===== config.mk =====
export PLATFORM = ihp-sg13g2
export DESIGN_NAME = timer_arbiter
export DESIGN_NICKNAME = d
export VERILOG_FILES = /design/src/rtl/timer_arbiter.sv
export SDC_FILE = /design/constraint.sdc
export NUM_CORES = 1
export LEC_CHECK = 0
export ABC_AREA = 1
export BUFFER_PORTS_ARGS = -buffer_cell sg13g2_buf_2
export CAP_MARGIN = 20
export CORE_ASPECT_RATIO = 1.5
export CORE_MARGIN = 18
export CORE_UTILIZATION = 51
export CTS_BUF_LIST = sg13g2_buf_4 sg13g2_buf_8 sg13g2_buf_16
export CTS_CLUSTER_DIAMETER = 200
export CTS_CLUSTER_SIZE = 7
export DETAILED_ROUTE_END_ITERATION = 12
export HOLD_SLACK_MARGIN = 0.1
export PLACE_DENSITY_LB_ADDON = 0.15
export SETUP_SLACK_MARGIN = 0.15
export SLEW_MARGIN = 25
export SYNTH_ARGS = -nofsm -noshare
export SYNTH_HDL_FRONTEND = slang
export SYNTH_SLANG_ARGS = --single-unit

===== constraint.sdc =====
create_clock -name clk -period 1.8 [get_ports clk]
set_input_delay 0.09 -clock clk [delete_from_list [all_inputs] [get_ports clk]]
set_output_delay 0.09 -clock clk [all_outputs]
set_load 0.02 [all_outputs]

===== src/rtl/timer_arbiter.sv =====
// Round-robin owner of a single shared millisecond countdown timer.
// One requester at a time gets the timer loaded with its duration and receives a done pulse on expiry.
module timer_arbiter #(
    parameter int N_REQ  = 4,
    parameter int MAX_MS = 2000,
    parameter int W      = $clog2(MAX_MS)
) (
    input  logic               clk,
    input  logic               reset,
    input  logic [N_REQ-1:0]   req,
    input  logic [N_REQ*W-1:0] req_ms,
    output logic [N_REQ-1:0]   grant,
    output logic [N_REQ-1:0]   done,
    output logic               busy,
    output logic               tmr_reset,
    output logic               tmr_up,
    output logic [W-1:0]       tmr_start_value,
    output logic               tmr_run,
    input  logic [W-1:0]       tmr_value
);

    localparam int IW = (N_REQ > 1) ? $clog2(N_REQ) : 1;

    typedef enum logic [2:0] {
        S_IDLE,
        S_LOAD,
        S_ARM,
        S_RUN,
        S_DONE
    } state_t;

    state_t          state_reg, state_next;
    logic [IW-1:0]   owner_reg, owner_next;
    logic [IW-1:0]   last_reg, last_next;
    logic [W-1:0]    start_reg, start_next;

    logic [W-1:0]    dur [N_REQ];
    logic            pick_valid;
    logic [IW-1:0]   pick_idx;
    logic [IW:0]     cand;

    // Durations are clamped here so the latched value is always in range;
    // compared one bit wider so a power-of-two MAX_MS does not wrap to zero.
    generate
        for (genvar gi = 0; gi < N_REQ; gi++) begin : gen_dur
            assign dur[gi] = ({1'b0, req_ms[gi*W +: W]} >= (W+1)'(MAX_MS))
                           ? W'(MAX_MS - 1) : req_ms[gi*W +: W];
        end
    endgenerate

    // Walk offsets from farthest to nearest so the nearest set bit after last wins.
    always_comb begin
        pick_valid = 1'b0;
        pick_idx   = '0;
        cand       = '0;
        for (int off = N_REQ; off >= 1; off--) begin
            cand = {1'b0, last_reg} + (IW+1)'(off);
            if (cand >= (IW+1)'(N_REQ)) begin
                cand = cand - (IW+1)'(N_REQ);
            end
            if (req[cand[IW-1:0]]) begin
                pick_valid = 1'b1;
                pick_idx   = cand[IW-1:0];
            end
        end
    end

    always_ff @(posedge clk or posedge reset) begin
        if (reset) begin
            state_reg <= S_IDLE;
            owner_reg <= '0;
            last_reg  <= IW'(N_REQ - 1);
            start_reg <= '0;
        end else begin
            state_reg <= state_next;
            owner_reg <= owner_next;
            last_reg  <= last_next;
            start_reg <= start_next;
        end
    end

    always_comb begin
        state_next = state_reg;
        owner_next = owner_reg;
        last_next  = last_reg;
        start_next = start_reg;
        case (state_reg)
            S_IDLE: begin
                if (pick_valid) begin
                    owner_next = pick_idx;
                    start_next = dur[pick_idx];
                    state_next = (dur[pick_idx] == '0) ? S_DONE : S_LOAD;
                end
            end
            S_LOAD: state_next = S_ARM;
            S_ARM:  state_next = S_RUN;
            S_RUN: begin
                // A withdrawn request wins over a simultaneous expiry.
                if (!req[owner_reg]) begin
                    state_next = S_IDLE;
                    last_next  = owner_reg;
                end else if (tmr_value == '0) begin
                    state_next = S_DONE;
                end
            end
            S_DONE: begin
                last_next  = owner_reg;
                state_next = S_IDLE;
            end
            default: state_next = S_IDLE;
        endcase
    end

    generate
        for (genvar gi = 0; gi < N_REQ; gi++) begin : gen_onehot
            assign grant[gi] = (state_reg != S_IDLE) && (owner_reg == IW'(gi));
            assign done[gi]  = (state_reg == S_DONE) && (owner_reg == IW'(gi));
        end
    endgenerate

    assign busy            = (state_reg != S_IDLE);
    assign tmr_reset       = (state_reg == S_LOAD);
    assign tmr_run         = (state_reg == S_RUN);
    assign tmr_up          = 1'b0;
    assign tmr_start_value = start_reg;

endmodule


* Word-level counts from Yosys, hierarchy flattened *
Index checks and enable logic that the tools add are counted.

cells by class
  $add $sub $neg = 8
  order comparisons = 14
  equality and inequality tests = 10
  multiplexer cells = 36
  bitwise gates (word level) = 1
  reductions and logical operators = 17

operators with widths
  cell                  count
  $mux 11               6
  $ge 11x11->1 const B  4
  $bmux 11 s2           1
  $logic_not 11->1      2
  $mux 2                9
  $ge 3x3->1 const B    5
  $lt 2x3->1 const B    5
  $mux 3                4
  $pmux 3 s4            1
  $bmux 1 s2            5
  $mux 1                9
  $logic_and 1x1->1     8
  $sub 2x1->2 const B   4
  $add 2x2->3 const B   2
  $eq 3x2->1 const B    2
  $reduce_and 2->1      3
  $eq 2x2->1 const B    2
  $ne 2x2->1 const B    2
  $pmux 2 s2            1
  $add 2x1->3 const B   1
  $add 2x3->3 const B   1
  $eq 3x1->1 const B    1
  $eq 3x3->1 const B    1
  $logic_not 3->1       1
  6 further kinds       6

storage, ports and cells
  flip-flop bits (word level) = 18
  input port bits = 61
  output and inout port bits = 23
  logic and storage cells = 90

* Depth between registers and ports, before layout *
Gate-level depths: netlist of the first run.

  depth after elaboration = 17
  mapped depth = 19
  gate-level depth less buffers = 19

* Worst setup path before layout of the first run *
Ideal clock, no wire load.

  path type = register to register
  start = register last_reg[0]
  end = register state_reg[0]
  library setup time = 120 ps
  arrival = 1407 ps
  data required time = 1680 ps
  setup slack = 273 ps
  cell stages (with the launch flop) = 18
  path buffers = 2
  cells stage by stage = dfrbpq_1 > buf_16 > xor2_1 > nor2_2 > nor2_2 > nand2_2 > nand2_1 > nand2_2 > nand2_2 > buf_8 > nand3b_1 > nand2_1 > nor2_1 > nor2_1 > nor2b_2 > nand3_1 > nand2_1 > nand2_1

between the ends
  word-level cells in the longest chain between the ends = 17

ends and longest elaborated chain
  element                                     line    source
  start: declaration                          34      logic [IW-1:0] last_reg, last_next;
  start signal: assignment                    72      last_reg <= IW'(N_REQ - 1);
  start signal: assignment                    77      last_reg <= last_next;
  $add 2x3->3                                 57      cand = {1'b0, last_reg} + (IW+1)'(off);
  $ge 3x3->1 or $sub 2x1->2 (tied branches)   58, 59
  $mux 2                                      58      if (cand >= (IW+1)'(N_REQ)) begin
  $bmux 1 s2                                  61      if (req[cand[IW-1:0]]) begin
  $mux 1 (not written as such)                61
  $mux 2 (4 in a row)                         61
  $not 2->3 (not written as such)             92      state_next = (dur[pick_idx] == '0) ? S_DONE : S_LOAD;
  $bmux 11 s2                                 92
  $mux 11 (not written as such) (2 in a row)  92
  $logic_not 11->1                            92
  $mux 3                                      92
  $mux 3                                      89      if (pick_valid) begin
  $pmux 3 s4                                  87      case (state_reg)
  end signal: assignment                      75      state_reg <= state_next;
  end: declaration                            32      state_t state_reg, state_next;

Several ways; a longest one is shown, not always the timed one. The select of a mux whose other input is x is not followed.
A chain may end at the register's enable or synchronous reset.

* Worst setup path in the final report of the first run *
  start = register last_reg[0]
  end = register state_reg[2]

The elaborated chain is that of the path after synthesis.

==> impl_metrics.json, run 1 <==
{
  "status": "finished clean",
  "place_area_um2": 3900,
  "drtIter0Drc": 140,
  "syn2layout_area_growth_pct": 35.6,
  "clock_path_buffers": 2,
  "rsz0062_at_grt": "true",
  "wl_metal4_um": 449,
  "slew_violations": 0,
  "gr-total-overflow": 0,
  "grtUsageTotal_pct": 8.36,
  "cts_tree": "built",
  "grt_pass1_wl_mm": 12.2,
  "hp-start": "req_ms[4]",
  "holdWs_ns": 0.192,
  "dp_worst_setup_slack_ns": 0.0369,
  "highest_layer": "Metal5",
  "slew_headroom_pct": 88.0,
  "hp-class": "input pin to flip-flop",
  "synth.cell_area_um2": 3140,
  "worstPathMaxFanout": 7,
  "drcViolationCount": 0,
  "yosysWarnings": 1,
  "std_cell_rows": 25,
  "fp.dieArea_um2": 13200,
  "die_h_um": 132,
  "port-buffer-count": 82,
  "antennaDiodeCount": 0,
  "start_kind": "flip-flop",
  "numCtsBuffers": 5,
  "syn_inst": 284,
  "ant_nets": 0,
  "drv_fanout": 0,
  "wire_per_inst_um": 20.7,
  "final_cell_area_um2": 4260,
  "gp_congestion": 0.513,
  "cts_sinks": 18,
  "crit_start": "last_reg[0]",
  "drt-pass1-iter-count": 4,
  "worst_slew_pin_slew_ns": 0.300,
  "final_cell_mix": "88 x buf_2, 51 x nand2_1, 37 x inv_1",
  "grt_pass1_vias": 2037,
  "critPathKind": "flip-flop to flip-flop",
  "grt_max_degree": 9,
  "wl_metal2_mm": 4.25,
  "cap_violations": 0,
  "arrival_ns": 1.72,
  "largest_register_ffs": 11,
  "avgSynthCellArea_um2": 11.1,
  "htree_num_levels": 2,
  "nets": 455,
  "routed_wl_mm": 8.14,
  "cts-root-buf": "buf_4",
  "core_um2": 5990,
  "end_kind": "flip-flop",
  "antenna_found_initial": 0,
  "rr_startpoint": "last_reg[0]",
  "layout_commonest_cell": "buf_2",
  "synth_seq_cells": 18,
  "finalCriticalPeriod_ns": 1.66,
  "n_tap_cell": 0,
  "fin_ws_ns": 0.144,
  "die_x_um": 100,
  "drive_gt1_share_pct": 37.8,
  "clk_latency_ns": 0.18,
  "dr_wl_metal3_mm": 3.44,
  "ioPinCount": 84,
  "yosysSeqAreaShare_pct": 28.1,
  "syn_nets": 345,
  "finClkSkew_ns": 0.00440,
  "setup_viol": 0,
  "num_vias": 2115,
  "timing.final.hold_violations": 0,
  "synth_cell_type_count": 30,
  "clk_pin_slew_ns": 0.04,
  "final_util_pct": 71.2,
  "finalCritPeriodShare_pct": 92.0,
  "start_util_pct": 52.5,
  "fmax_ghz": 0.604,
  "viasPerCell": 5.37,
  "crit_required_ns": 1.86,
  "hpwl_mm": 6.73
}
[worst max-delay path, stage by stage (launching register included)]
cell and delay, ns:
dfrbpq_2 0.25, buf_1 0.10, nand2_2 0.05, nand2_2 0.06, nor2_2 0.05, nor2_1 0.11, inv_1 0.06, nand2_2 0.04
nand2_2 0.12, buf_2 0.12, nor2_2 0.06, nand2_1 0.07, nand2_2 0.05, nand2_2 0.05, nor2_2 0.06, nand2_2 0.05
nor2_2 0.06, nand3_1 0.09, a21oi_1 0.08
[final cells by class]
cell class	instances	area, um^2
Sequential cell	18	885
Fill cell	338	1730
Tie cell	1	7.26
Timing Repair Buffer	110	1040
Inverter	37	209
Multi-Input combinational cell	221	2040
Clock buffer	5	72.6
Clock inverter	2	10.9
[cell families (layout without fill, tap and decap cells)]
group	count (synthesis)	in the layout	share of synthesized area, %
xor gates and xnor gates	2	2	0.924
AOI/OAI and AO/OA	17	17	5.20
other	1	1	0.231
buffers and inverters	44	154	10.5
and+or+nand+nor	197	197	52.2
muxes	5	5	2.89
DFF	18	18	28.1
[metrics by stage]
step                      std cells  setup TNS, ns
final                           394              0
after global routing            394        -0.0301
after floorplan                 284              0
after CTS                       389              0
after global placement          374              0
after detailed placement        374              0
[metal layers]
metal   up-vias  track usage [%]
Metal4        2            0.430
Metal3       63             12.0
Metal5        -                0
Metal1     1132                -
Metal2      918             22.0
[Yosys cell counts (all sizes together)]
cell | n | area, um^2
nand2 | 75 | 570
nor4 | 2 | 21.8
or4 | 1 | 14.5
a21oi | 11 | 99.8
nand3b | 3 | 38.1
nor2b | 4 | 39.9
nand2b | 8 | 72.6
a21o | 2 | 25.4
mux2 | 5 | 90.7
xnor2 | 1 | 14.5
nand4 | 3 | 32.7
nor3 | 15 | 143
dfrbpq | 18 | 882
and2 | 1 | 9.07
nor2 | 54 | 417
xor2 | 1 | 14.5
a22oi | 1 | 10.8
inv | 37 | 205
o21ai | 3 | 27.2
buf | 7 | 123
tielo | 1 | 7.26
nand3 | 31 | 281
[repair_timing]
item / in CTS / in global routing
setup buffers: 8 / 5
resized for setup: 14 / 30
pin swaps: 3 / 15
hold buffers: 0 / 0
cloned: 0 / 0
endpoints found under the setup margin: 2 / 5
[worst paths after layout]
check                                      to  slack [ns]  cells after the start
setup / recovery                 state_reg[2]        0.14                     18
hold / removal             tmr_start_value[4]        0.19                      5
setup reg to reg                 state_reg[2]        0.14                     18
hold reg to reg            tmr_start_value[0]        0.31                      2
max in group asynchronous  tmr_start_value[9]        1.25                      3
min in group asynchronous        owner_reg[0]        0.27                      2
Power of run 1 is not shown: default switching activity piles up to over one toggle a cycle in this logic, so the estimate is an artifact.
==> inputs of run 2 (changes only) <==
--- a/config.mk
+++ b/config.mk
@@ -15,6 +15,7 @@
 export CTS_CLUSTER_DIAMETER = 200
 export CTS_CLUSTER_SIZE = 7
 export DETAILED_ROUTE_END_ITERATION = 12
+export GPL_TIMING_DRIVEN = 0
 export HOLD_SLACK_MARGIN = 0.1
 export PLACE_DENSITY_LB_ADDON = 0.15
 export SETUP_SLACK_MARGIN = 0.15
==> impl_metrics.json, run 2 (synthesized netlist as in run 1, its figures left out) <==
{
  "drt-pass1-iter-count": 4,
  "wl_metal2_mm": 4.94,
  "core_um2": 5990,
  "num_vias": 2376,
  "ioPinCount": 84,
  "grt_max_degree": 9,
  "fp.dieArea_um2": 13200,
  "wire_per_inst_um": 22.6,
  "antennaDiodeCount": 0,
  "hpwl_mm": 7.01,
  "crit_family": "simple AND/OR/NAND/NOR gates",
  "worst_slew_pin_slew_ns": 0.352,
  "cts_sinks": 18,
  "fillers": 293,
  "std_cell_rows": 25,
  "crit_start": "last_reg[0]",
  "viasPerCell": 5.56,
  "syn2layout_area_growth_pct": 50.8,
  "clock_path_buffers": 2,
  "dr_wl_metal3_mm": 3.53,
  "drv_fanout": 0,
  "htree_num_levels": 2,
  "drcViolationCount": 0,
  "arrival_ns": 1.91,
  "cts_tree": "built",
  "port-buffer-count": 82,
  "gp_congestion": 0.509,
  "grtUsageTotal_pct": 9.44,
  "final_util_pct": 79.1,
  "r2r_slack_ns": -0.04,
  "rsz0062_at_grt": "true",
  "clk_pin_slew_ns": 0.04,
  "gr-total-overflow": 0,
  "setup_viol": 3,
  "die_h_um": 132,
  "cp.buffers_inverters": 5,
  "start_kind": "flip-flop",
  "wl_metal4_mm": 1.18,
  "hp-class": "input pin to async pin",
  "finalCriticalPeriod_ns": 1.84,
  "crit_top_cell": "nand2_2",
  "nets": 488,
  "grt_pass1_vias": 2266,
  "rr_startpoint": "last_reg[0]",
  "status": "finished, violations left",
  "clk_latency_ns": 0.19,
  "grt_pass1_wl_mm": 13.8,
  "critPathMaxStageDelay_ns": 0.21,
  "drive_gt1_share_pct": 39.3,
  "place_inst": 376,
  "critPathKind": "flip-flop to flip-flop",
  "fin_ws_ns": -0.0419,
  "slew_violations": 0,
  "finClkSkew_ns": 0.00367,
  "numCtsBuffers": 5,
  "die_x_um": 100,
  "holdBufCountCts": 0,
  "antenna_found_initial": 0,
  "start_util_pct": 52.5,
  "violations": "setup timing",
  "largest_register_ffs": 11,
  "crit_required_ns": 1.86,
  "final_cell_mix": "90 x buf_2, 45 x nand2_1, 40 x buf_1",
  "worstPathMaxFanout": 8,
  "ant_nets": 0,
  "layout.cells.non_filler": 427,
  "cts-root-buf": "buf_4",
  "holdWs_ns": 0.179,
  "slew_headroom_pct": 86.0,
  "cpMaxStageDelayCell": "dfrbpq_2",
  "layout_commonest_cell": "buf_2",
  "end_kind": "flip-flop",
  "crit_chain": "buf_16 -> buf_16 -> buf_4 -> nand2_2 -> nand2_2 -> nand2_2 -> nand2_2 -> nand2_2 -> nand2_2 -> nand2_1 -> nand2_2 -> buf_8 -> buf_4 -> nand3_1 -> nand2_1 -> nor2_1 -> nor2_2 -> nand2_2 -> nor2_2 -> nand3_1 -> nand2_1 -> nand2_1",
  "timing.final.hold_violations": 0,
  "finalCritPeriodShare_pct": 102,
  "n_tap_cell": 0,
  "drtIter0Drc": 270,
  "cap_violations": 0,
  "fmax_ghz": 0.543,
  "routed_wl_mm": 9.65
}
[run 2: changes by cell type in the layout (fill, tap and decap cells not counted), moves of 4 or more]
cell	before	now
buf_1	17	40
buf_16	0	4
nand2_2	24	30
nand2_1	51	45
[run 2: worst reg2reg max path: cells and delay by family, from the launching register on]
| family | cells | stage delay [ns] |
|---|---|---|
| simple gates | 17 | 1.12 |
| buf+inv | 5 | 0.41 |
| flops | 1 | 0.21 |
[run 2: timing repair]
| item | CTS | global route |
|---|---|---|
| hold endpoints to repair | 0 | 0 |
| pin swaps | 12 | 21 |
| setup buffers | 32 | 12 |
| setup endpoints to repair | 13 | 6 |
| resized for setup | 43 | 30 |
[run 2: layout make-up]
type | instances | area (um^2) | area share [%]
plain buffers | 7 | 145 | 3.06
inverters | 37 | 210 | 4.44
tie cells | 1 | 7.26 | 0.153
clock buffers | 5 | 72.6 | 1.53
multi-input cells | 221 | 2070 | 43.7
repair buffers | 136 | 1340 | 28.2
clock inverters | 2 | 10.9 | 0.230
flip-flops and latches | 18 | 884 | 18.7
[run 2: final timing paths]
| check | endpoint | cells after the start |
|---|---|---|
| min reg2reg | tmr_start_value[2] | 2 |
| max in group asynchronous | state_reg[2] | 4 |
| min | tmr_start_value[3] | 2 |
| min in group clk | tmr_start_value[1] | 5 |
| max reg2reg | state_reg[0] | 22 |
| max | state_reg[0] | 22 |
[run 2: layer usage]
layer   up-vias  GRT usage (%)  part of all wire [%]
Metal3      138           12.4                    37
Metal2     1038           25.7                    51
Metal1     1200              -                     -
Metal4        0           1.00                    12
Metal5        -              0                     0
[run 2: stage by stage]
step,TNS (ns),cell area [um^2],worst slack [ns]
floorplan,0,3140,0.273
global placement,0,3880,0.0638
detailed placement,-2.24,3960,-0.549
CTS,0,4490,0.0370
global route,-0.568,4740,-0.181
finish,-0.0775,4740,-0.0419
Power of run 2 is left out for the same reason.
==> inputs of run 3 (changes only) <==
--- a/config.mk
+++ b/config.mk
@@ -13,12 +13,13 @@
 export CORE_UTILIZATION = 51
 export CTS_BUF_LIST = sg13g2_buf_4 sg13g2_buf_8 sg13g2_buf_16
 export CTS_CLUSTER_DIAMETER = 200
-export CTS_CLUSTER_SIZE = 7
+export CTS_CLUSTER_SIZE = 6
 export DETAILED_ROUTE_END_ITERATION = 12
 export GPL_TIMING_DRIVEN = 0
 export HOLD_SLACK_MARGIN = 0.1
 export PLACE_DENSITY_LB_ADDON = 0.15
 export SETUP_SLACK_MARGIN = 0.15
+export SKIP_CTS_REPAIR_TIMING = 1
 export SLEW_MARGIN = 25
 export SYNTH_ARGS = -nofsm -noshare
 export SYNTH_HDL_FRONTEND = slang
==> impl_metrics.json, run 3 (synthesized netlist as in run 1, its figures left out) <==
{
  "start_util_pct": 52.5,
  "slew_violations": 0,
  "cts_tree": "built",
  "drv_fanout": 0,
  "numCtsBuffers": 5,
  "hpwl_mm": 7.01,
  "timing.final.hold_violations": 0,
  "holdWs_ns": 0.174,
  "viasPerCell": 5.44,
  "finClkSkew_ns": 0.00287,
  "worstPathMaxFanout": 8,
  "std_cell_rows": 25,
  "core_um2": 5990,
  "cts-root-buf": "buf_4",
  "start_kind": "flip-flop",
  "n_tap_cell": 0,
  "highest_layer": "Metal4",
  "crit_family": "simple AND/OR/NAND/NOR gates",
  "die_x_um": 100,
  "dr_wl_metal3_mm": 3.42,
  "violations": "setup timing",
  "nets": 466,
  "clock_path_buffers": 2,
  "fp.dieArea_um2": 13200,
  "arrival_ns": 1.87,
  "setup_viol": 2,
  "finalCritPeriodShare_pct": 101,
  "cts_sinks": 18,
  "wire_per_inst_um": 21.3,
  "largest_register_ffs": 11,
  "drt-pass1-iter-count": 4,
  "worst_slew_pin_slew_ns": 0.311,
  "routed_wl_mm": 8.63,
  "status": "finished, violations left",
  "slew_headroom_pct": 87.6,
  "wl_metal2_mm": 4.68,
  "drcViolationCount": 0,
  "end_kind": "flip-flop",
  "fmax_ghz": 0.553,
  "gp_congestion": 0.509,
  "fin_ws_ns": -0.00983,
  "htree_num_levels": 2,
  "crit_top_cell": "nand2_2",
  "dp_worst_setup_slack_ns": -0.549,
  "finalCriticalPeriod_ns": 1.81,
  "grtUsageTotal_pct": 8.62,
  "rsz0062_at_grt": "true",
  "cap_violations": 0,
  "final_cell_mix": "85 x buf_2, 53 x nand2_1, 41 x nor2_1",
  "port-buffer-count": 82,
  "ant_nets": 0,
  "grt_max_degree": 9,
  "die_h_um": 132,
  "crit_chain": "buf_2 -> inv_2 -> nor2_1 -> nor2_1 -> nand2_1 -> nand2_2 -> nand2_2 -> nand2_2 -> nand2_2 -> nand2_2 -> buf_8 -> buf_16 -> buf_16 -> nand3_1 -> nand2_1 -> nand2_1 -> nor2_2 -> nand2_2 -> nor2_2 -> nand3_1 -> a21oi_1",
  "layout_commonest_cell": "buf_2",
  "clk_latency_ns": 0.19,
  "cpMaxStageDelayCell": "dfrbpq_2",
  "hp-class": "input pin to async pin",
  "crit_required_ns": 1.86,
  "syn2layout_area_growth_pct": 41.0,
  "drtIter0Drc": 172,
  "wl_metal4_um": 533,
  "antenna_found_initial": 0,
  "drive_gt1_share_pct": 34.3,
  "grt_pass1_vias": 2076,
  "num_vias": 2204,
  "clk_pin_slew_ns": 0.04,
  "gr-total-overflow": 0,
  "antennaDiodeCount": 0,
  "cp.buffers_inverters": 5,
  "critPathMaxStageDelay_ns": 0.20,
  "ioPinCount": 84,
  "grt_pass1_wl_mm": 12.5,
  "critPathKind": "flip-flop to flip-flop",
  "fillers": 330
}
run 3: cell count changes in the layout (fill, tap and decap cells not counted), moves of 4 or more:
cell,delta
buf_1,-13
buf_2,-5
buf_8,-4
nand2_1,+8
nand2_2,-8
nor2_1,+10
nor2_2,-10
run 3: final cells by class:
cell class                 count  area (um^2)  share of cell area, %
inverter                      37          205                   4.63
sequential                    18          884                   20.0
buffer                         7          145                   3.28
tie                            1         7.26                  0.164
clock buffer                   5         72.6                   1.64
clock inverter                 2         10.9                  0.246
multi-input combinational    221         2000                   45.2
timing repair buffer         114         1100                   24.9
run 3: routing by layer:
metal | vias to the layer above | track usage, %
Metal1 | 1156 | -
Metal2 | 953 | 23.7
Metal3 | 95 | 11.9
Metal4 | 0 | 0
Metal5 | - | 0
run 3: worst reg2reg max path, stage delays in order, from the launching register on:
cell and delay [ns]:
dfrbpq_2 0.20, buf_2 0.09, inv_2 0.06, nor2_1 0.05, nor2_1 0.10, nand2_1 0.08
nand2_2 0.04, nand2_2 0.07, nand2_2 0.05, nand2_2 0.06, nand2_2 0.07, buf_8 0.10
buf_16 0.07, buf_16 0.07, nand3_1 0.07, nand2_1 0.06, nand2_1 0.07, nor2_2 0.08
nand2_2 0.05, nor2_2 0.06, nand3_1 0.09, a21oi_1 0.09
run 3: path summary, 6_finish.rpt:
check | cells after the start | slack (ns) | startpoint | endpoint
worst min-delay path | 2 | 0.17 | reset | tmr_start_value[3]
worst min register to register | 2 | 0.30 | tmr_start_value[2] | tmr_start_value[2]
max in group asynchronous | 4 | 1.07 | reset | owner_reg[0]
worst max register to register | 21 | -0.01 | last_reg[0] | state_reg[2]
worst max-delay path | 21 | -0.01 | last_reg[0] | state_reg[2]
min in group clk | 5 | 0.19 | req_ms[5] | tmr_start_value[5]
run 3: metrics by stage:
stage,util (%),setup TNS (ns),std cells,instance area (um^2)
finish,73.9,-0.0106,405,4430
global route,73.9,-0.344,405,4430
CTS,67.5,-2.44,383,4040
detailed placement,66.1,-2.24,376,3960
global placement,64.9,0,366,3880
floorplan,-,0,284,3140
Power of run 3 is left out for the same reason.
